### src/rtl/alu_pkg.sv
// rtl/alu_pkg.sv - Shared opcode, state and helper definitions for the ALU issue controller
package alu_pkg;

  localparam logic [3:0] OP_UADD = 4'd0;
  localparam logic [3:0] OP_USUB = 4'd1;
  localparam logic [3:0] OP_AND  = 4'd2;
  localparam logic [3:0] OP_OR   = 4'd3;
  localparam logic [3:0] OP_NOT  = 4'd4;
  localparam logic [3:0] OP_XOR  = 4'd5;
  localparam logic [3:0] OP_SHL  = 4'd7;
  localparam logic [3:0] OP_SHR  = 4'd8;
  localparam logic [3:0] OP_LT   = 4'd9;
  localparam logic [3:0] OP_EQ   = 4'd10;
  localparam logic [3:0] OP_SADD = 4'd11;
  localparam logic [3:0] OP_SSUB = 4'd12;

  typedef enum logic [1:0] {
    ST_IDLE  = 2'd0,
    ST_ISSUE = 2'd1,
    ST_WAIT  = 2'd2,
    ST_WB    = 2'd3
  } state_t;

  function automatic logic is_legal_op(input logic [3:0] op);
    case (op)
      OP_UADD, OP_USUB, OP_AND, OP_OR, OP_NOT, OP_XOR,
      OP_SHL, OP_SHR, OP_LT, OP_EQ, OP_SADD, OP_SSUB: return 1'b1;
      default: return 1'b0;
    endcase
  endfunction

  // Only the arithmetic add/sub family produces meaningful carry/overflow.
  function automatic logic updates_flags(input logic [3:0] op);
    case (op)
      OP_UADD, OP_USUB, OP_SADD, OP_SSUB: return 1'b1;
      default: return 1'b0;
    endcase
  endfunction

endpackage

### src/rtl/alu_issue_ctrl_if.sv
// rtl/alu_issue_ctrl_if.sv - Instruction port and ALU operand/result bus bundle
interface alu_issue_ctrl_if #(
  parameter int DW = 16,
  parameter int AW = 3
);
  logic          instr_valid;
  logic          instr_ready;
  logic [3:0]    instr_op;
  logic [AW-1:0] instr_rd;
  logic [AW-1:0] instr_rs1;
  logic [AW-1:0] instr_rs2;
  logic [DW-1:0] alu_a;
  logic [DW-1:0] alu_b;
  logic [3:0]    alu_operator;
  logic          alu_incoming;
  logic [DW-1:0] alu_y;
  logic          alu_carry;
  logic          alu_signov;
  logic          alu_done;

  modport master (
    input  instr_valid, instr_op, instr_rd, instr_rs1, instr_rs2,
    input  alu_y, alu_carry, alu_signov, alu_done,
    output instr_ready, alu_a, alu_b, alu_operator, alu_incoming
  );

  modport slave (
    output instr_valid, instr_op, instr_rd, instr_rs1, instr_rs2,
    output alu_y, alu_carry, alu_signov, alu_done,
    input  instr_ready, alu_a, alu_b, alu_operator, alu_incoming
  );
endinterface

### src/rtl/alu_regfile.sv
// rtl/alu_regfile.sv - NREGS x DW register file, two latched read ports, debug read, r0 hardwired to zero
module alu_regfile #(
  parameter int  DW    = 16,
  parameter int  NREGS = 8,
  localparam int AW    = $clog2(NREGS)
) (
  input  logic          clk,
  input  logic          rst_n,
  input  logic          rd_en,
  input  logic [AW-1:0] ra_addr,
  input  logic [AW-1:0] rb_addr,
  output logic [DW-1:0] ra_data,
  output logic [DW-1:0] rb_data,
  input  logic          we,
  input  logic [AW-1:0] wr_addr,
  input  logic [DW-1:0] wr_data,
  input  logic [AW-1:0] dbg_addr,
  output logic [DW-1:0] dbg_data
);

  logic [DW-1:0] mem [NREGS];

  always_ff @(posedge clk or negedge rst_n) begin
    if (!rst_n) begin
      for (int i = 0; i < NREGS; i++) mem[i] <= '0;
    end else if (we && (wr_addr != '0)) begin
      mem[wr_addr] <= wr_data;
    end
  end

  // Read data is latched at accept time and held for the whole operation.
  always_ff @(posedge clk or negedge rst_n) begin
    if (!rst_n) begin
      ra_data <= '0;
      rb_data <= '0;
    end else if (rd_en) begin
      ra_data <= (ra_addr == '0) ? '0 : mem[ra_addr];
      rb_data <= (rb_addr == '0) ? '0 : mem[rb_addr];
    end
  end

  assign dbg_data = (dbg_addr == '0) ? '0 : mem[dbg_addr];

endmodule

### src/rtl/alu_issue_ctrl.sv
// rtl/alu_issue_ctrl.sv - Issues register-file operands to the ALU, waits for done, writes back result and flags
module alu_issue_ctrl
  import alu_pkg::*;
#(
  parameter int  DW      = 16,
  parameter int  NREGS   = 8,
  parameter int  TIMEOUT = 15,
  localparam int AW      = $clog2(NREGS)
) (
  input  logic             clk,
  input  logic             rst_n,
  alu_issue_ctrl_if.master bus,
  output logic             wb_valid,
  output logic [AW-1:0]    wb_rd,
  output logic [DW-1:0]    wb_data,
  output logic             flag_c,
  output logic             flag_v,
  output logic             err_illegal,
  output logic             err_timeout,
  input  logic [AW-1:0]    dbg_addr,
  output logic [DW-1:0]    dbg_data
);

  localparam int CW = $clog2(TIMEOUT + 1);

  state_t        state_q, state_d;
  logic          ready;
  logic          incoming;
  logic          wb_fire;
  logic          capture;
  logic          tmo_hit;
  logic          legal;
  logic          accept_legal;
  logic [3:0]    op_q;
  logic [AW-1:0] rd_q;
  logic [DW-1:0] y_q;
  logic          c_q;
  logic          v_q;
  logic [CW-1:0] cnt_q;

  assign legal        = is_legal_op(bus.instr_op);
  assign accept_legal = bus.instr_valid && ready && legal;

  always_ff @(posedge clk or negedge rst_n) begin
    if (!rst_n) state_q <= ST_IDLE;
    else        state_q <= state_d;
  end

  always_comb begin
    state_d  = state_q;
    ready    = 1'b0;
    incoming = 1'b0;
    wb_fire  = 1'b0;
    capture  = 1'b0;
    tmo_hit  = 1'b0;
    case (state_q)
      ST_IDLE: begin
        ready = 1'b1;
        if (bus.instr_valid && legal) state_d = ST_ISSUE;
      end
      // alu_done here is a leftover level from the previous op, so it is not looked at.
      ST_ISSUE: begin
        incoming = 1'b1;
        state_d  = ST_WAIT;
      end
      ST_WAIT: begin
        if (bus.alu_done) begin
          capture = 1'b1;
          state_d = ST_WB;
        end else if (cnt_q == CW'(TIMEOUT - 1)) begin
          tmo_hit = 1'b1;
          state_d = ST_IDLE;
        end
      end
      ST_WB: begin
        wb_fire = 1'b1;
        state_d = ST_IDLE;
      end
      default: state_d = ST_IDLE;
    endcase
  end

  always_ff @(posedge clk or negedge rst_n) begin
    if (!rst_n) begin
      op_q        <= '0;
      rd_q        <= '0;
      y_q         <= '0;
      c_q         <= 1'b0;
      v_q         <= 1'b0;
      cnt_q       <= '0;
      flag_c      <= 1'b0;
      flag_v      <= 1'b0;
      err_illegal <= 1'b0;
      err_timeout <= 1'b0;
    end else begin
      err_illegal <= bus.instr_valid && ready && !legal;
      err_timeout <= tmo_hit;
      if (accept_legal) begin
        op_q <= bus.instr_op;
        rd_q <= bus.instr_rd;
      end
      if (state_q == ST_ISSUE)                       cnt_q <= '0;
      else if (state_q == ST_WAIT && !bus.alu_done)  cnt_q <= cnt_q + 1'b1;
      if (capture) begin
        y_q <= bus.alu_y;
        c_q <= bus.alu_carry;
        v_q <= bus.alu_signov;
      end
      if (wb_fire && updates_flags(op_q)) begin
        flag_c <= c_q;
        flag_v <= v_q;
      end
    end
  end

  alu_regfile #(
    .DW    (DW),
    .NREGS (NREGS)
  ) u_regfile (
    .clk      (clk),
    .rst_n    (rst_n),
    .rd_en    (accept_legal),
    .ra_addr  (bus.instr_rs1),
    .rb_addr  (bus.instr_rs2),
    .ra_data  (bus.alu_a),
    .rb_data  (bus.alu_b),
    .we       (wb_fire),
    .wr_addr  (rd_q),
    .wr_data  (y_q),
    .dbg_addr (dbg_addr),
    .dbg_data (dbg_data)
  );

  assign bus.instr_ready  = ready;
  assign bus.alu_incoming = incoming;
  assign bus.alu_operator = op_q;
  assign wb_valid         = wb_fire;
  assign wb_rd            = wb_fire ? rd_q : '0;
  assign wb_data          = wb_fire ? y_q : '0;

endmodule

### src/flat_wrapper.sv
// flat-port wrapper written by rule: the top's interface ports become plain ports
module alu_issue_ctrl_flat import alu_pkg::*;
#(
  parameter int  DW      = 16,
  parameter int  NREGS   = 8,
  parameter int  TIMEOUT = 15,
  localparam int AW      = $clog2(NREGS)
)
  (clk, rst_n, wb_valid, wb_rd, wb_data, flag_c, flag_v, err_illegal, err_timeout, dbg_addr, dbg_data, bus_instr_valid, bus_instr_op, bus_instr_rd, bus_instr_rs1, bus_instr_rs2, bus_alu_y, bus_alu_carry, bus_alu_signov, bus_alu_done, bus_instr_ready, bus_alu_a, bus_alu_b, bus_alu_operator, bus_alu_incoming);
  alu_issue_ctrl_if #(.DW(DW), .AW(3)) bus_i ();
  input  logic clk;
  input  logic rst_n;
  output logic wb_valid;
  output logic [AW-1:0] wb_rd;
  output logic [DW-1:0] wb_data;
  output logic flag_c;
  output logic flag_v;
  output logic err_illegal;
  output logic err_timeout;
  input  logic [AW-1:0] dbg_addr;
  output logic [DW-1:0] dbg_data;
  input wire logic [$bits(bus_i.instr_valid)-1:0] bus_instr_valid;
  input wire logic [$bits(bus_i.instr_op)-1:0] bus_instr_op;
  input wire logic [$bits(bus_i.instr_rd)-1:0] bus_instr_rd;
  input wire logic [$bits(bus_i.instr_rs1)-1:0] bus_instr_rs1;
  input wire logic [$bits(bus_i.instr_rs2)-1:0] bus_instr_rs2;
  input wire logic [$bits(bus_i.alu_y)-1:0] bus_alu_y;
  input wire logic [$bits(bus_i.alu_carry)-1:0] bus_alu_carry;
  input wire logic [$bits(bus_i.alu_signov)-1:0] bus_alu_signov;
  input wire logic [$bits(bus_i.alu_done)-1:0] bus_alu_done;
  output wire logic [$bits(bus_i.instr_ready)-1:0] bus_instr_ready;
  output wire logic [$bits(bus_i.alu_a)-1:0] bus_alu_a;
  output wire logic [$bits(bus_i.alu_b)-1:0] bus_alu_b;
  output wire logic [$bits(bus_i.alu_operator)-1:0] bus_alu_operator;
  output wire logic [$bits(bus_i.alu_incoming)-1:0] bus_alu_incoming;
  assign bus_i.instr_valid = bus_instr_valid;
  assign bus_i.instr_op = bus_instr_op;
  assign bus_i.instr_rd = bus_instr_rd;
  assign bus_i.instr_rs1 = bus_instr_rs1;
  assign bus_i.instr_rs2 = bus_instr_rs2;
  assign bus_i.alu_y = bus_alu_y;
  assign bus_i.alu_carry = bus_alu_carry;
  assign bus_i.alu_signov = bus_alu_signov;
  assign bus_i.alu_done = bus_alu_done;
  assign bus_instr_ready = bus_i.instr_ready;
  assign bus_alu_a = bus_i.alu_a;
  assign bus_alu_b = bus_i.alu_b;
  assign bus_alu_operator = bus_i.alu_operator;
  assign bus_alu_incoming = bus_i.alu_incoming;
  alu_issue_ctrl #(.DW(DW), .NREGS(NREGS), .TIMEOUT(TIMEOUT)) u_core (.clk(clk), .rst_n(rst_n), .bus(bus_i), .wb_valid(wb_valid), .wb_rd(wb_rd), .wb_data(wb_data), .flag_c(flag_c), .flag_v(flag_v), .err_illegal(err_illegal), .err_timeout(err_timeout), .dbg_addr(dbg_addr), .dbg_data(dbg_data));
endmodule
### config.mk
export PLATFORM = asap7
export DESIGN_NAME = alu_issue_ctrl_flat
export DESIGN_NICKNAME = d
export VERILOG_FILES = /design/src/rtl/alu_pkg.sv /design/src/rtl/alu_issue_ctrl_if.sv /design/src/rtl/alu_regfile.sv /design/src/rtl/alu_issue_ctrl.sv /design/src/flat_wrapper.sv
export SDC_FILE = /design/constraint.sdc
export NUM_CORES = 1
export LEC_CHECK = 0
export ABC_AREA = 1
export BUFFER_PORTS_ARGS = -buffer_cell BUFx2_ASAP7_75t_R
export CORE_ASPECT_RATIO = 2
export CORE_MARGIN = 1.2
export CORE_UTILIZATION = 35
export CORNER = TC
export DETAILED_ROUTE_END_ITERATION = 16
export HOLD_SLACK_MARGIN = 2.0
export PLACE_DENSITY = 0.6
export SETUP_SLACK_MARGIN = 5.0
export SYNTH_ARGS = -nofsm -noshare
export SYNTH_HDL_FRONTEND = slang
export SYNTH_SLANG_ARGS = --single-unit
### constraint.sdc
# times in ps, capacitances in fF
create_clock -name clk -period 590 [get_ports clk]
set_input_delay 59 -clock clk [delete_from_list [all_inputs] [get_ports clk]]
set_output_delay 59 -clock clk [all_outputs]
set_load 5 [all_outputs]
### asap7_excerpts/config.mk
# Some lines of asap7/config.mk
# A value set with ?= is a default, which the design's own settings replace.
export DONT_USE_CELLS          = *x1p*_ASAP7* *xp*_ASAP7*
export DONT_USE_CELLS          += SDF* ICG*
export IO_PLACER_H             ?= M4
export IO_PLACER_V             ?= M5
export PLACE_DENSITY ?= 0.60
export MIN_ROUTING_LAYER       ?= M2
export MIN_CLK_ROUTING_LAYER   ?= M4
export MAX_ROUTING_LAYER       ?= M7
### asap7_excerpts/tech.lef
# Some lines of asap7/lef/asap7_tech_1x_201209.lef
LAYER M1
  TYPE ROUTING ;
  DIRECTION VERTICAL ;
  PITCH 0.036 ;
  WIDTH 0.018 ;
END M1
LAYER M2
  TYPE ROUTING ;
  DIRECTION HORIZONTAL ;
  WIDTH 0.018 ;
  PITCH 0.045 0.036 ;
END M2
LAYER M3
  TYPE ROUTING ;
  DIRECTION VERTICAL ;
  PITCH 0.036 ;
  WIDTH 0.018 ;
END M3
LAYER M4
  TYPE ROUTING ;
  DIRECTION HORIZONTAL ;
  PITCH 0.048 ;
  WIDTH 0.024 ;
END M4
LAYER M5
  TYPE ROUTING ;
  DIRECTION VERTICAL ;
  PITCH 0.048 ;
  WIDTH 0.024 ;
END M5
LAYER M6
  TYPE ROUTING ;
  DIRECTION HORIZONTAL ;
  PITCH 0.064 ;
  WIDTH 0.032 ;
END M6
LAYER M7
  TYPE ROUTING ;
  DIRECTION VERTICAL ;
  PITCH 0.064 ;
  WIDTH 0.032 ;
  TYPE ROUTING ;
  DIRECTION VERTICAL ;
END M7
# Some lines of asap7/lef/asap7sc7p5t_28_R_1x_220121a.lef
SITE asap7sc7p5t
  CLASS CORE ;
  SIZE 0.054 BY 0.270 ;
END asap7sc7p5t
### asap7_excerpts/setRC.tcl
# Some lines of asap7/setRC.tcl
# Resistance in kohm and capacitance in fF, per um of wire. Final timing uses extracted values instead.
set_layer_rc -layer M2 -resistance 4.62311E-02 -capacitance 1.84542E-01
set_layer_rc -layer M3 -resistance 3.63251E-02 -capacitance 1.53955E-01
set_layer_rc -layer M4 -resistance 2.03083E-02 -capacitance 1.89434E-01
set_layer_rc -layer M5 -resistance 1.93005E-02 -capacitance 1.71593E-01
set_layer_rc -layer M6 -resistance 1.18619E-02 -capacitance 1.76146E-01
set_layer_rc -layer M7 -resistance 1.25311E-02 -capacitance 1.47030E-01
set_wire_rc -signal -resistance 3.23151E-02 -capacitance 1.73323E-01
set_wire_rc -clock -resistance 5.13971E-02 -capacitance 1.44549E-01
### asap7_excerpts/cells.lib
/* Excerpt of the cell library that the flow read, with its values unchanged. It holds, for a
   selection of cell families, the type with the most total area after synthesis (run 1). It also
   covers part of the worst setup path after synthesis (run 1). Some of that path's arcs have their
   delay table, with only the index points near the path's slews and loads. Further tables are
   examples, with their first few index points only. All files have the units and conditions of the
   first. Everything else is left out. */
/* asap7/lib/NLDM/asap7sc7p5t_AO_RVT_TT_nldm_211120.lib.gz */
library (asap7sc7p5t_AO_RVT_TT_nldm_211120) {
  delay_model : table_lookup;
  capacitive_load_unit (1,ff);
  leakage_power_unit : "1pW";
  time_unit : "1ps";
  voltage_unit : "1V";
  nom_temperature : 25;
  nom_voltage : 0.7;
  operating_conditions (PVT_0P7V_25C) {
    process : 1;
    temperature : 25;
    voltage : 0.7;
  }
  cell (AOI211x1_ASAP7_75t_R) {
    area : 0.17496;
    leakage_power () {
      value : 89.8689;
    }
    pin (Y) {
      direction : output;
      function : "(!A1 * !B * !C) + (!A2 * !B * !C)";
      max_capacitance : 46.08;
    }
    pin (A1) {
      direction : input;
      capacitance : 0.821352;
    }
    pin (A2) {
      direction : input;
      capacitance : 0.905058;
    }
    pin (B) {
      direction : input;
      capacitance : 0.880672;
    }
    pin (C) {
      direction : input;
      capacitance : 0.96419;
    }
  }
}
/* asap7/lib/NLDM/asap7sc7p5t_INVBUF_RVT_TT_nldm_220122.lib.gz */
library (asap7sc7p5t_INVBUF_RVT_TT_nldm_211120) {
  lu_table_template (delay_template_7x7_x1) {
    variable_1 : input_net_transition;
    variable_2 : total_output_net_capacitance;
  }
  cell (BUFx2_ASAP7_75t_R) {
    area : 0.0729;
    pin (Y) {
      direction : output;
      function : "A";
      max_capacitance : 92.16;
      timing () {
        related_pin : "A";
        timing_sense : positive_unate;
        timing_type : combinational;
        cell_rise (delay_template_7x7_x1) {
          index_1 ("20, 40, 80, 160");
          index_2 ("5.76, 11.52");
          values ( \
            "31.5351, 43.0399", \
            "37.1229, 48.6769", \
            "44.615, 56.2311", \
            "54.6971, 66.3408" \
          );
        }
      }
    }
    pin (A) {
      direction : input;
      capacitance : 0.534279;
    }
  }
}
/* asap7/lib/NLDM/asap7sc7p5t_OA_RVT_TT_nldm_211120.lib.gz */
library (asap7sc7p5t_OA_RVT_TT_nldm_211120) {
  power_lut_template (power_template_7x7_x1) {
    variable_1 : input_transition_time;
    variable_2 : total_output_net_capacitance;
  }
  cell (OAI21x1_ASAP7_75t_R) {
    area : 0.11664;
    leakage_power () {
      value : 140.085;
    }
    pin (Y) {
      direction : output;
      function : "(!A1 * !A2) + (!B)";
      max_capacitance : 46.08;
      internal_power () {
        related_pin : "B";
        when : "(!A1 * A2)";
        rise_power (power_template_7x7_x1) {
          index_1 ("5, 10, 20");
          index_2 ("0.72, 1.44");
          values ( \
            "0.340016, 0.343668", \
            "0.330112, 0.336726", \
            "0.325808, 0.327741" \
          );
        }
      }
    }
    pin (A1) {
      direction : input;
      capacitance : 1.1124;
    }
    pin (A2) {
      direction : input;
      capacitance : 0.952497;
    }
    pin (B) {
      direction : input;
      capacitance : 1.25069;
    }
  }
}
/* asap7/lib/NLDM/asap7sc7p5t_SEQ_RVT_TT_nldm_220123.lib */
library (asap7sc7p5t_SEQ_RVT_TT_nldm_220123) {
  lu_table_template (delay_template_7x7) {
    variable_1 : input_net_transition;
    variable_2 : total_output_net_capacitance;
  }
  power_lut_template (passive_power_template_7x1) {
    variable_1 : input_transition_time;
  }
  cell (DFFASRHQNx1_ASAP7_75t_R) {
    area : 0.37908;
    leakage_power () {
      value : 288.555;
    }
    pin (QN) {
      direction : output;
      function : "IQN";
      max_capacitance : 46.08;
      timing () {
        related_pin : "CLK";
        timing_sense : non_unate;
        timing_type : rising_edge;
        cell_fall (delay_template_7x7) {
          index_1 ("5, 10");
          index_2 ("5.76, 11.52, 23.04");
          values ( \
            "80.6453, 102.26, 141.037", \
            "82.3745, 103.994, 142.767" \
          );
        }
      }
    }
    pin (CLK) {
      direction : input;
      capacitance : 0.462899;
      internal_power () {
        when : "(!D * !RESETN * !SETN * !QN)";
        rise_power (passive_power_template_7x1) {
          index_1 ("5, 10");
          values ( \
            "0.267014, 0.264108" \
          );
        }
      }
    }
    pin (D) {
      direction : input;
      capacitance : 0.561679;
    }
    pin (RESETN) {
      direction : input;
      capacitance : 0.73979;
    }
    pin (SETN) {
      direction : input;
      capacitance : 1.07945;
    }
    ff (IQN,IQNN) {
      clear : "!SETN";
      clocked_on : "CLK";
      next_state : "!D";
      preset : "!RESETN";
    }
  }
}
/* asap7/lib/NLDM/asap7sc7p5t_SIMPLE_RVT_TT_nldm_211120.lib.gz */
library (asap7sc7p5t_SIMPLE_RVT_TT_nldm_211120) {
  lu_table_template (delay_template_7x7_x1) {
    variable_1 : input_net_transition;
    variable_2 : total_output_net_capacitance;
  }
  cell (AND2x2_ASAP7_75t_R) {
    area : 0.08748;
    leakage_power () {
      value : 149.786;
    }
    pin (Y) {
      direction : output;
      function : "(A * B)";
      max_capacitance : 92.16;
      timing () {
        related_pin : "B";
        timing_sense : positive_unate;
        timing_type : combinational;
        cell_rise (delay_template_7x7_x1) {
          index_1 ("40, 80, 160");
          index_2 ("2.88, 5.76");
          values ( \
            "32.8519, 39.2134", \
            "39.6315, 46.0417", \
            "48.6958, 55.1477" \
          );
        }
      }
    }
    pin (A) {
      direction : input;
      capacitance : 0.483326;
    }
    pin (B) {
      direction : input;
      capacitance : 0.526322;
    }
  }
  cell (NOR2x1_ASAP7_75t_R) {
    area : 0.08748;
    leakage_power () {
      value : 82.0628;
    }
    pin (Y) {
      direction : output;
      function : "(!A * !B)";
      max_capacitance : 46.08;
    }
    pin (A) {
      direction : input;
      capacitance : 1.00136;
    }
    pin (B) {
      direction : input;
      capacitance : 1.01718;
    }
  }
  cell (NOR2x2_ASAP7_75t_R) {
    area : 0.1458;
    pin (Y) {
      direction : output;
      function : "(!A * !B)";
      max_capacitance : 92.16;
      timing () {
        related_pin : "A";
        timing_sense : negative_unate;
        timing_type : combinational;
        cell_rise (delay_template_7x7_x1) {
          index_1 ("40, 80");
          index_2 ("5.76, 11.52, 23.04");
          values ( \
            "27.1956, 38.9716, 61.5099", \
            "34.2541, 48.2989, 72.3096" \
          );
        }
      }
    }
    pin (A) {
      direction : input;
      capacitance : 1.93079;
    }
    pin (B) {
      direction : input;
      capacitance : 2.05083;
    }
  }
}
# ---- Use of the excerpt's cells after synthesis (run 1)
# cell_type n total_area_um2
set synth_cells_by_type {}
lappend synth_cells_by_type {DFFASRHQNx1 179 67.855}
lappend synth_cells_by_type {OAI21x1 299 34.875}
lappend synth_cells_by_type {NOR2x1 210 18.371}
lappend synth_cells_by_type {AND2x2 152 13.297}
lappend synth_cells_by_type {AOI211x1 68 11.897}
lappend synth_cells_by_type {BUFx2 71 5.176}
lappend synth_cells_by_type {NOR2x2 3 0.437}
lappend synth_cells_by_type {{types not in the excerpt (19)} 398 30.720}
lappend synth_cells_by_type {{all cells} 1380 182.629}

# ---- Slew, load and delay along the worst setup path after synthesis (run 1)
# Ideal clock, no wire load.
dict set report synth_path_start {
  path_kind {register to output}
  launch_clock_arrival_ps 0.0
}
# cell_type arc edges in_slew_ps load_cap_fF arc_delay_ps
set synth_path_arcs {}
lappend synth_path_arcs {DFFASRHQNx1 CLK->QN rise->fall 0.0 6.22 80.6}
lappend synth_path_arcs {NOR2x2 A->Y fall->rise 59.3 7.25 33.9}
lappend synth_path_arcs {BUFx2 A->Y rise->rise 42.5 5.99 38.0}
lappend synth_path_arcs {BUFx2 A->Y rise->rise 30.4 9.73 42.4}
lappend synth_path_arcs {AND2x2 B->Y rise->rise 46.2 5.00 38.6}
dict set report synth_capture {
  arrival_ps 233.6
  required_ps 531.0
  setup_slack_ps 297.4
}

==> flow_metrics.tcl, run 1 <==
set metrics [dict create \
    p_leak_nw 132 \
    n_fill_cell 2592 \
    cts_tree "built" \
    cts_made_buffers 17 \
    vias 12700 \
    htree_num_levels 4 \
    synth_most_common_cell "OAI21x1" \
    drt-total-wl_um 4540 \
    power_mw 2.12 \
    period_share_pct 72.1 \
    nets 1676 \
    synthArstFlopShare_pct 100 \
    reg2reg_slack_ps 164 \
    clk_pin_slew_ps 16 \
    cp_slowest_cell "NOR2x2" \
    end_kind "flip-flop" \
    critical_path_arrival_ps 496 \
    die_h_um 34.7 \
    area_growth_pct 14.5 \
    internal_power_mw 1.18 \
    detail_route.wl_per_cell_um 2.41 \
    startpoint_type "flip-flop" \
    ys_warn_count 1 \
    synth_ff_type "DFFASRHQNx1" \
    seq_power_share_pct 36.1 \
    r2r-start "u_core.state_q[0]$_DFFE_PN0P_" \
    seqCellArea_um2 67.9 \
    ys_seq_elements 179 \
    drv_cap 0 \
    r2r_end "u_core.u_regfile.mem[87]$_DFFE_PN0P_" \
    grt_pass1_vias 11800 \
    drt-vias-per-instance 6.72 \
    fin_crit_ps 426 \
    crit_chain "NOR2x2 -> NAND3x2 -> NOR2x2 -> NAND2x1 -> OAI21x1" \
    ys_seq_area_share_pct 37.2 \
    finClkSkew_ps 8.10 \
    dr.pass1.iters 4 \
    slew_headroom_pct 19.3 \
    yosysTopAreaCell "DFFASRHQNx1" \
    required_ps 660 \
    ios 116 \
    multiInputGateArea_um2 100 \
    ant_nets 0 \
    fp-row-count 119 \
    diodes 0 \
    worst-path-stages 5 \
    crit_top_cell "NOR2x2" \
    drive_above_1_share_pct 22.1 \
    outcome "finished clean" \
    post_synth.cell_area_avg_um2 0.132 \
    switching_share_pct 44.2 \
    cpLargestDelayFamily "simple AND/OR/NAND/NOR gates" \
    insertion_delay_ps 84 \
    initial_core_util_pct 35.3 \
    yosys-top-cells-count "299 x OAI21x1, 210 x NOR2x1, 179 x DFFASRHQNx1, 152 x AND2x2, 143 x INVx1" \
    setup_viol 0 \
    setup_tns_ps 0 \
    yosysTopAreaCellShare_pct 37.2 \
    pre_cts_slack_ps 165 \
    die_w_um 18.6 \
    clockRootBuffer "BUFx8" \
    overflow 0 \
    setup.worst_path.start "u_core.state_q[0]$_DFFE_PN0P_" \
    coreArea_um2 517 \
    gp_congestion 0.532 \
    drv_slew 0 \
    yosysUniqueCellTypes 26 \
    setup.worst_path.end "u_core.u_regfile.mem[87]$_DFFE_PN0P_" \
    cts_resized 0 \
    synth_cells 1380 \
    grt_max_degree 73 \
    ff2ff_path_depth 5 \
    hold_path.class "input port to flip-flop" \
    track_usage_pct 8.70 \
    yosys-top-cells-area "DFFASRHQNx1 37%, OAI21x1 19%, NOR2x1 10%" \
    critPathKind "flip-flop to flip-flop" \
    power_density_nw_per_um2 10100 \
    drtIter0Drc 214 \
    dp_cells 1831 \
    p_clk_share_pct 18.2 \
    worstMarginPinSlew_ps 258 \
    p_comb_share_pct 45.8 \
    p_sw_uw 939 \
    rsz0062_at_grt "no" \
    numPortBuffers 115 \
    slowest_delay_ps 100 \
    clockBufferDepth 2 \
    cp_num_buf_inv 0 \
    path_max_fanout 32 \
    cts_sinks 179 \
    drc 0 \
    hold_viol_final 0 \
    ir_drop_v 0.00301 \
    fmax_ghz 2.35 \
    postCtsSetupBuffers 0 \
    die-area_um2 644 \
    dp_hpwl_um 3180 \
    setup_ws_ps 164 \
    stdcell_count 1889 \
    grt_pass1_wl_um 6910 \
    syn_area_um2 183 \
]
==> cell type report <==
class / instances / area share, %
Sequential cell: 179 / 32.5
Multi-Input combinational cell: 951 / 47.8
Clock buffer: 20 / 2.82
Timing Repair Buffer: 165 / 6.05
Clock inverter: 12 / 0.746
Inverter: 145 / 3.05
Tap cell: 238 / 3.32
Tie cell: 179 / 3.74
==> placed cells by master (no fill, tap or decap), types with 25 or more instances in the layout <==
cell type and n:
AND2x2 152, AO21x1 116, AOI211x1 68, BUFx2 136, BUFx3 25, DFFASRHQNx1 179, INVx1 142, NAND2x1 62
NOR2x1 210, OAI21x1 299, TIEHIx1 179
==> registers in the layout, indices dropped and copies added (netlist names), 2 cells and up <==
| register | flops |
|---|---|
| u_core.bus.alu_operator | 4 |
| u_core.cnt_q | 4 |
| u_core.rd_q | 3 |
| u_core.state_q | 2 |
| u_core.u_regfile.mem | 112 |
| u_core.u_regfile.ra_data | 16 |
| u_core.u_regfile.rb_data | 16 |
| u_core.y_q | 16 |
==> stage by stage <==
stage / util (%) / instance area, um2 / hold slack, ps
after floorplan: - / 190 / 37.8
after global placement: 38.6 / 200 / 61.4
after detailed placement: 38.6 / 200 / 61.6
after CTS: 40.4 / 209 / 2.39
after global routing: 40.4 / 209 / 2.73
final: 40.4 / 209 / 6.25
==> cells by family after synthesis <==
group	Yosys count	synth area share, %
compound gates	510	33.1
flops	179	37.2
simple gates	441	21.6
other cells	1	0.0240
buf+inv	249	8.08
==> worst min-delay path by stage <==
stage                                              to                  startpoint  cells after the start
2_1_floorplan  u_core.bus.alu_operator[0]$_DFFE_PN0P_                       rst_n                      0
3_3_place_gp     u_core.u_regfile.mem[69]$_DFFE_PN0P_   u_core.y_q[5]$_DFFE_PN0P_                      1
3_5_place_dp     u_core.u_regfile.mem[75]$_DFFE_PN0P_  u_core.y_q[11]$_DFFE_PN0P_                      1
4_1_cts        u_core.bus.alu_operator[1]$_DFFE_PN0P_             bus_instr_op[1]                      3
5_1_grt        u_core.bus.alu_operator[1]$_DFFE_PN0P_             bus_instr_op[1]                      3
6_report       u_core.bus.alu_operator[1]$_DFFE_PN0P_             bus_instr_op[1]                      3
==> per-layer routing <==
layer  wire [um]  GRT usage, %
M2          1610          17.7
M3          2520          19.9
M4           350          2.67
M5            64          1.61
M6             0             0
M7             0             0
==> worst reg2reg max path, stage delays in order, from the launching register on <==
cell and delay (ps):
DFFASRHQNx1 93, NOR2x2 68, NAND3x2 82, NOR2x2 102, NAND2x1 54, OAI21x1 16
==> power groups by stage <==
stage | sequential, mW | clock, mW | combinational, mW
after floorplan | 0.739 | 0 | 0.833
after global placement | 0.770 | 0 | 0.966
after detailed placement | 0.773 | 0 | 0.976
after CTS | 0.766 | 0.390 | 0.981
after global routing | 0.781 | 0.400 | 1.03
final | 0.765 | 0.385 | 0.971
==> timing repair <==
action,4_1_cts,5_1_grt
endpoints found under the hold margin,29,1
endpoints found under the setup margin,0,0
hold buffers,25,1
No activity file was read; power rests on OpenSTA's default activity.
==> run 2, diff against run 1 <==
--- a/config.mk
+++ b/config.mk
@@ -13,7 +13,7 @@
 export CORNER = TC
 export DETAILED_ROUTE_END_ITERATION = 16
 export HOLD_SLACK_MARGIN = 2.0
-export PLACE_DENSITY = 0.6
+export PLACE_DENSITY = 0.62
 export SETUP_SLACK_MARGIN = 5.0
 export SYNTH_ARGS = -nofsm -noshare
 export SYNTH_HDL_FRONTEND = slang
==> constraint.sdc (replaced) <==
# times in ps, capacitances in fF
create_clock -name clk -period 350 [get_ports clk]
set_input_delay 35 -clock clk [delete_from_list [all_inputs] [get_ports clk]]
set_output_delay 35 -clock clk [all_outputs]
set_load 5 [all_outputs]
==> run 2 against run 1 <==
  * Total power rose by 71%
  * Clock skew rose by 0.13 ps
  * Critical path type is now flip-flop to primary output
  * First-iteration DRC count rose by 2.8%
  * Sequential power rose by 70%
==> flow_metrics.tcl, run 2 (synthesized netlist as in run 1, its figures left out) <==
set metrics [dict create \
    critPathKind "flip-flop to primary output" \
    drv_cap 0 \
    period_share_pct 93.4 \
    ios 116 \
    clockRootBuffer "BUFx8" \
    slowest_delay_ps 70 \
    ff2ff_path_depth 7 \
    fp-row-count 119 \
    nets 1749 \
    largest_register_ffs 112 \
    grt_pass1_wl_um 7080 \
    die_w_um 18.6 \
    min_from "bus_alu_y[4]" \
    final_common_cell "OAI21x1" \
    multiInputGateArea_um2 100 \
    top_register "u_core.u_regfile.mem" \
    fin_crit_ps 327 \
    cts_resized 0 \
    rsz0062_at_grt "no" \
    setup_viol 0 \
    insertion_delay_ps 82 \
    p_leak_nw 142 \
    cp_slowest_cell "DFFASRHQNx1" \
    hold_path.class "input port to flip-flop" \
    dr.pass1.iters 4 \
    clockBufferDepth 2 \
    cts_sinks 179 \
    drt-vias-per-instance 6.72 \
    worstMarginPinSlew_ps 250 \
    power_density_nw_per_um2 16800 \
    drtIter0Drc 220 \
    die-area_um2 644 \
    overflow 0 \
    dp_hpwl_um 3400 \
    reg2reg_slack_ps 47 \
    track_usage_pct 8.87 \
    ir_drop_v 0.00522 \
    outcome "finished clean" \
    slew_headroom_pct 22.0 \
    end_kind "primary output" \
    startpoint_type "flip-flop" \
    drt-total-wl_um 4650 \
    drc 0 \
    post-route-util_pct 41.8 \
    n_fill_cell 2638 \
    coreArea_um2 517 \
    cts_tree "built" \
    setup_tns_ps 0 \
    drv_slew 0 \
    vias 13200 \
    hold_depth 4 \
    detail_route.wl_per_cell_um 2.37 \
    htree_num_levels 4 \
    finClkSkew_ps 8.23 \
    clk_pin_slew_ps 15 \
    grt_pass1_vias 12300 \
    hold_viol_final 0 \
    fmax_ghz 3.06 \
    r2r-start "u_core.state_q[1]$_DFFE_PN0P_" \
    critical_path_arrival_ps 292 \
    drive_above_1_share_pct 25.4 \
    numPortBuffers 115 \
    cts_made_buffers 17 \
    ant_nets 0 \
    die_h_um 34.7 \
    area_growth_pct 18.4 \
    seqCellArea_um2 67.9 \
    gp_congestion 0.550 \
    path_max_fanout 19 \
    diodes 0 \
    whs_endpoint "u_core.y_q[4]$_DFFE_PN0P_" \
    initial_core_util_pct 35.3 \
    r2r_end "u_core.y_q[9]$_DFFE_PN0P_" \
    final_cell_mix "299 x OAI21x1, 210 x NOR2x1, 179 x DFFASRHQNx1, 179 x TIEHIx1, 178 x BUFx2" \
    grt_max_degree 52 \
    crit_chain "NOR2x2 -> BUFx3 -> AND2x2 -> BUFx2" \
    required_ps 315 \
]
run 2: layout make-up:
cell class              instances  area share [%]
multi-input cells             951            46.2
tie cells                     179            3.62
flip-flops and latches        179            31.4
clock buffers                  20            2.72
inverters                     145            2.95
clock inverters                12           0.721
well taps                     238            3.21
repair buffers                238            9.17
run 2: worst max-delay path by stage:
| stage | slack (ps) | from | to |
|---|---|---|---|
| floorplan | 81 | u_core.state_q[1]$_DFFE_PN0P_ | wb_data[10] |
| global placement | 51 | dbg_addr[1] | dbg_data[12] |
| detailed placement | 50 | dbg_addr[1] | dbg_data[12] |
| CTS | 16 | u_core.state_q[0]$_DFFE_PN0P_ | wb_data[10] |
| global route | 7 | u_core.state_q[0]$_DFFE_PN0P_ | wb_data[8] |
| finish | 23 | u_core.state_q[0]$_DFFE_PN0P_ | wb_data[10] |
run 2: critical path: cells and delay by family (launching register included):
family	cells	cell delay (ps)
AND/OR/NAND/NOR	2	61
buffers and inverters	2	71
flip-flops	1	70
run 2: report_power, final:
part | switching, mW | internal, mW
sequential | 0.332 | 0.967
combinational | 1.00 | 0.687
clock | 0.275 | 0.375
total | 1.61 | 2.03
run 2: stage by stage:
| stage | hold slack [ps] | cell area [um2] | power (mW) | std cells | setup slack, ps |
|---|---|---|---|---|---|
| 2_1_floorplan | 13.8 | 190 | 2.65 | 1558 | 81.4 |
| 3_3_place_gp | 55.4 | 204 | 2.95 | 1861 | 50.6 |
| 3_5_place_dp | 53.2 | 204 | 2.97 | 1861 | 49.7 |
| 4_1_cts | 3.41 | 216 | 3.66 | 1961 | 15.6 |
| 5_1_grt | 3.39 | 216 | 3.78 | 1962 | 7.36 |
| 6_report | 7.47 | 216 | 3.64 | 1962 | 23.3 |
run 2: routing by layer:
layer | track usage, % | wire length, um | vias up | part of all wire, %
M7 | 0 | 0 | - | 0
M6 | 0 | 0 | 0 | 0
M5 | 1.54 | 62 | 0 | 1.3
M4 | 1.62 | 326 | 55 | 7.0
M3 | 20.6 | 2590 | 595 | 56
M2 | 18.8 | 1670 | 7548 | 36
M1 | - | - | 4983 | -
run 2: timing repair:
item                       in CTS  in global routing
hold buffers                   67                  1
setup buffers                   1                  0
hold endpoints to repair       79                  1
setup endpoints to repair      17                  0
==> run 3, diff against run 2 <==
--- a/config.mk
+++ b/config.mk
@@ -8,7 +8,7 @@
 export ABC_AREA = 1
 export BUFFER_PORTS_ARGS = -buffer_cell BUFx2_ASAP7_75t_R
 export CORE_ASPECT_RATIO = 2
-export CORE_MARGIN = 1.2
+export CORE_MARGIN = 3
 export CORE_UTILIZATION = 35
 export CORNER = TC
 export DETAILED_ROUTE_END_ITERATION = 16
==> run 3 against run 2 <==
  * Sequential power is essentially flat
  * First-iteration DRC count shrank 20%
  * Sequential share of layout area grew 0.13 points
  * Die area grew 32%
  * Cell count shrank 0.66%
  * Wire length shrank 5.9%
  * Clock skew shrank 0.55 ps
  * Via count shrank 3.2%
  * Critical path type unchanged
  * Highest routed layer unchanged
==> flow_metrics.tcl, run 3 (synthesized netlist as in run 1, its figures left out) <==
set metrics [dict create \
    top_register "u_core.u_regfile.mem" \
    path_max_fanout 19 \
    finClkSkew_ps 7.68 \
    die_h_um 38.3 \
    drt-vias-per-instance 6.55 \
    clockBufferDepth 2 \
    drv_cap 0 \
    critPathKind "flip-flop to primary output" \
    numPortBuffers 115 \
    initial_core_util_pct 35.6 \
    multiInputGateArea_um2 100 \
    fin_hold_ws_ps 8.29 \
    insertion_delay_ps 82 \
    cp_num_buf_inv 2 \
    slew_headroom_pct 30.9 \
    ir_drop_v 0.00561 \
    outcome "finished clean" \
    largest_register_ffs 112 \
    grt_max_degree 67 \
    overflow 0 \
    fmax_ghz 3.10 \
    setup_tns_ps 0 \
    grt_pass1_wl_um 6820 \
    drc 0 \
    area_growth_pct 17.9 \
    coreArea_um2 513 \
    seqCellArea_um2 67.9 \
    track_usage_pct 6.27 \
    htree_num_levels 4 \
    end_kind "primary output" \
    p_comb_share_pct 45.9 \
    ios 116 \
    ant_nets 0 \
    cp_slowest_cell "DFFASRHQNx1" \
    cts_tree "built" \
    die-area_um2 849 \
    die_w_um 22.2 \
    slowest_delay_ps 71 \
    dr.pass1.iters 4 \
    crit_chain "NOR2x2 -> BUFx4f -> AND2x2 -> BUFx2" \
    period_share_pct 92.3 \
    p_leak_nw 141 \
    post-route-util_pct 42.0 \
    worst-path-stages 4 \
    fp-row-count 118 \
    vias 12800 \
    power_density_nw_per_um2 16900 \
    drive_above_1_share_pct 24.9 \
    detail_route.wl_per_cell_um 2.24 \
    gr-usage-m2_pct 14.0 \
    switching_share_pct 44.9 \
    n_fill_cell 2601 \
    internal_power_mw 2.00 \
    dp_cells 1852 \
    critical_path_arrival_ps 288 \
    setup_viol 0 \
    drtIter0Drc 175 \
    p_sw_mw 1.63 \
    worstMarginPinSlew_ps 221 \
    fin_crit_ps 323 \
    hold_depth 4 \
    use_m4_pct 2.24 \
    final_common_cell "OAI21x1" \
    stdcell_count 1949 \
    required_ps 315 \
    ff2ff_path_depth 7 \
    grt_pass1_vias 11900 \
    drv_slew 0 \
    hold_viol_final 0 \
    cts_sinks 179 \
    hold_path.class "input port to flip-flop" \
    clockRootBuffer "BUFx8" \
    cpLargestDelayFamily "flip-flops" \
    p_clk_share_pct 18.0 \
    dp_hpwl_um 3460 \
    nets 1738 \
    final_cell_mix "299 x OAI21x1, 210 x NOR2x1, 179 x DFFASRHQNx1, 179 x TIEHIx1, 174 x BUFx2" \
    clk_pin_slew_ps 16 \
    rsz0062_at_grt "no" \
    gp_congestion 0.559 \
    seq_power_share_pct 36.2 \
    cts_made_buffers 17 \
    startpoint_type "flip-flop" \
    diodes 0 \
    grt_busiest_layer "M2" \
    grt_use_m3_pct 12.9 \
    drt-total-wl_um 4370 \
]
==> run 3: cell count changes in the layout (fill, tap and decap cells not counted), moves of 2 or more <==
cell,before,now
INVx3,3,0
BUFx6f,25,13
CKINVDCx5p33,2,0
CKINVDCx6p67,0,3
BUFx2,178,174
INVx5,2,6
==> run 3: per-layer routing <==
metal / vias up / part of all wire (%) / wire (um)
M1: 4961 / - / -
M2: 7289 / 39 / 1700
M3: 454 / 51 / 2230
M4: 56 / 8.8 / 384
M5: 0 / 1.5 / 67
M6: 0 / 0 / 0
M7: - / 0 / 0
==> run 3: what timing repair did <==
action	CTS	global route
pin swaps	0	0
endpoints found under the hold margin	103	0
resized for setup	0	1
setup buffers	1	0
hold buffers	64	0
setup endpoints to repair	17	5
==> run 3: path summary, 6_finish.rpt <==
| kind | to | from | slack, ps |
|---|---|---|---|
| setup / recovery | wb_data[8] | u_core.state_q[0]$_DFFE_PN0P_ | 27 |
| hold / removal | u_core.y_q[6]$_DFFE_PN0P_ | bus_alu_y[6] | 8 |
| setup reg to reg | u_core.y_q[10]$_DFFE_PN0P_ | u_core.state_q[1]$_DFFE_PN0P_ | 57 |
| hold reg to reg | u_core.u_regfile.mem[64]$_DFFE_PN0P_ | u_core.y_q[0]$_DFFE_PN0P_ | 57 |
| max in group asynchronous | u_core.u_regfile.mem[66]$_DFFE_PN0P_ | rst_n | 199 |
| min in group asynchronous | u_core.u_regfile.mem[75]$_DFFE_PN0P_ | rst_n | 22 |
==> run 3: cell type report <==
cell class / count / share of cell area (%)
multi-input cells: 951 / 46.4
inverters: 145 / 2.96
flip-flops and latches: 179 / 31.5
repair buffers: 227 / 8.64
well taps: 236 / 3.20
clock buffers: 17 / 2.46
tie cells: 179 / 3.64
clock inverters: 15 / 1.19
==> run 3: power by group through the flow <==
stage / clock network (mW) / logic (mW) / registers (mW)
after floorplan: 0 / 1.40 / 1.25
after global placement: 0 / 1.63 / 1.32
after detailed placement: 0 / 1.66 / 1.33
after CTS: 0.663 / 1.69 / 1.31
after global routing: 0.682 / 1.77 / 1.34
final: 0.653 / 1.67 / 1.32
==> run 3: through the flow <==
step | instance area (um2) | power (mW) | setup slack [ps]
3_3_place_gp | 203 | 2.96 | 51.0
4_1_cts | 215 | 3.66 | 11.2
5_1_grt | 215 | 3.79 | 10.7
2_1_floorplan | 190 | 2.65 | 81.4
3_5_place_dp | 203 | 2.98 | 49.9
6_report | 215 | 3.64 | 27.1
==> run 3: worst register-to-register path, stage by stage, from the launching register on <==
cell and delay [ps]:
DFFASRHQNx1 69, BUFx3 32, INVx1 22, AND3x1 34, BUFx3 49, NOR2x1 34
AO21x1 25, BUFx2 19
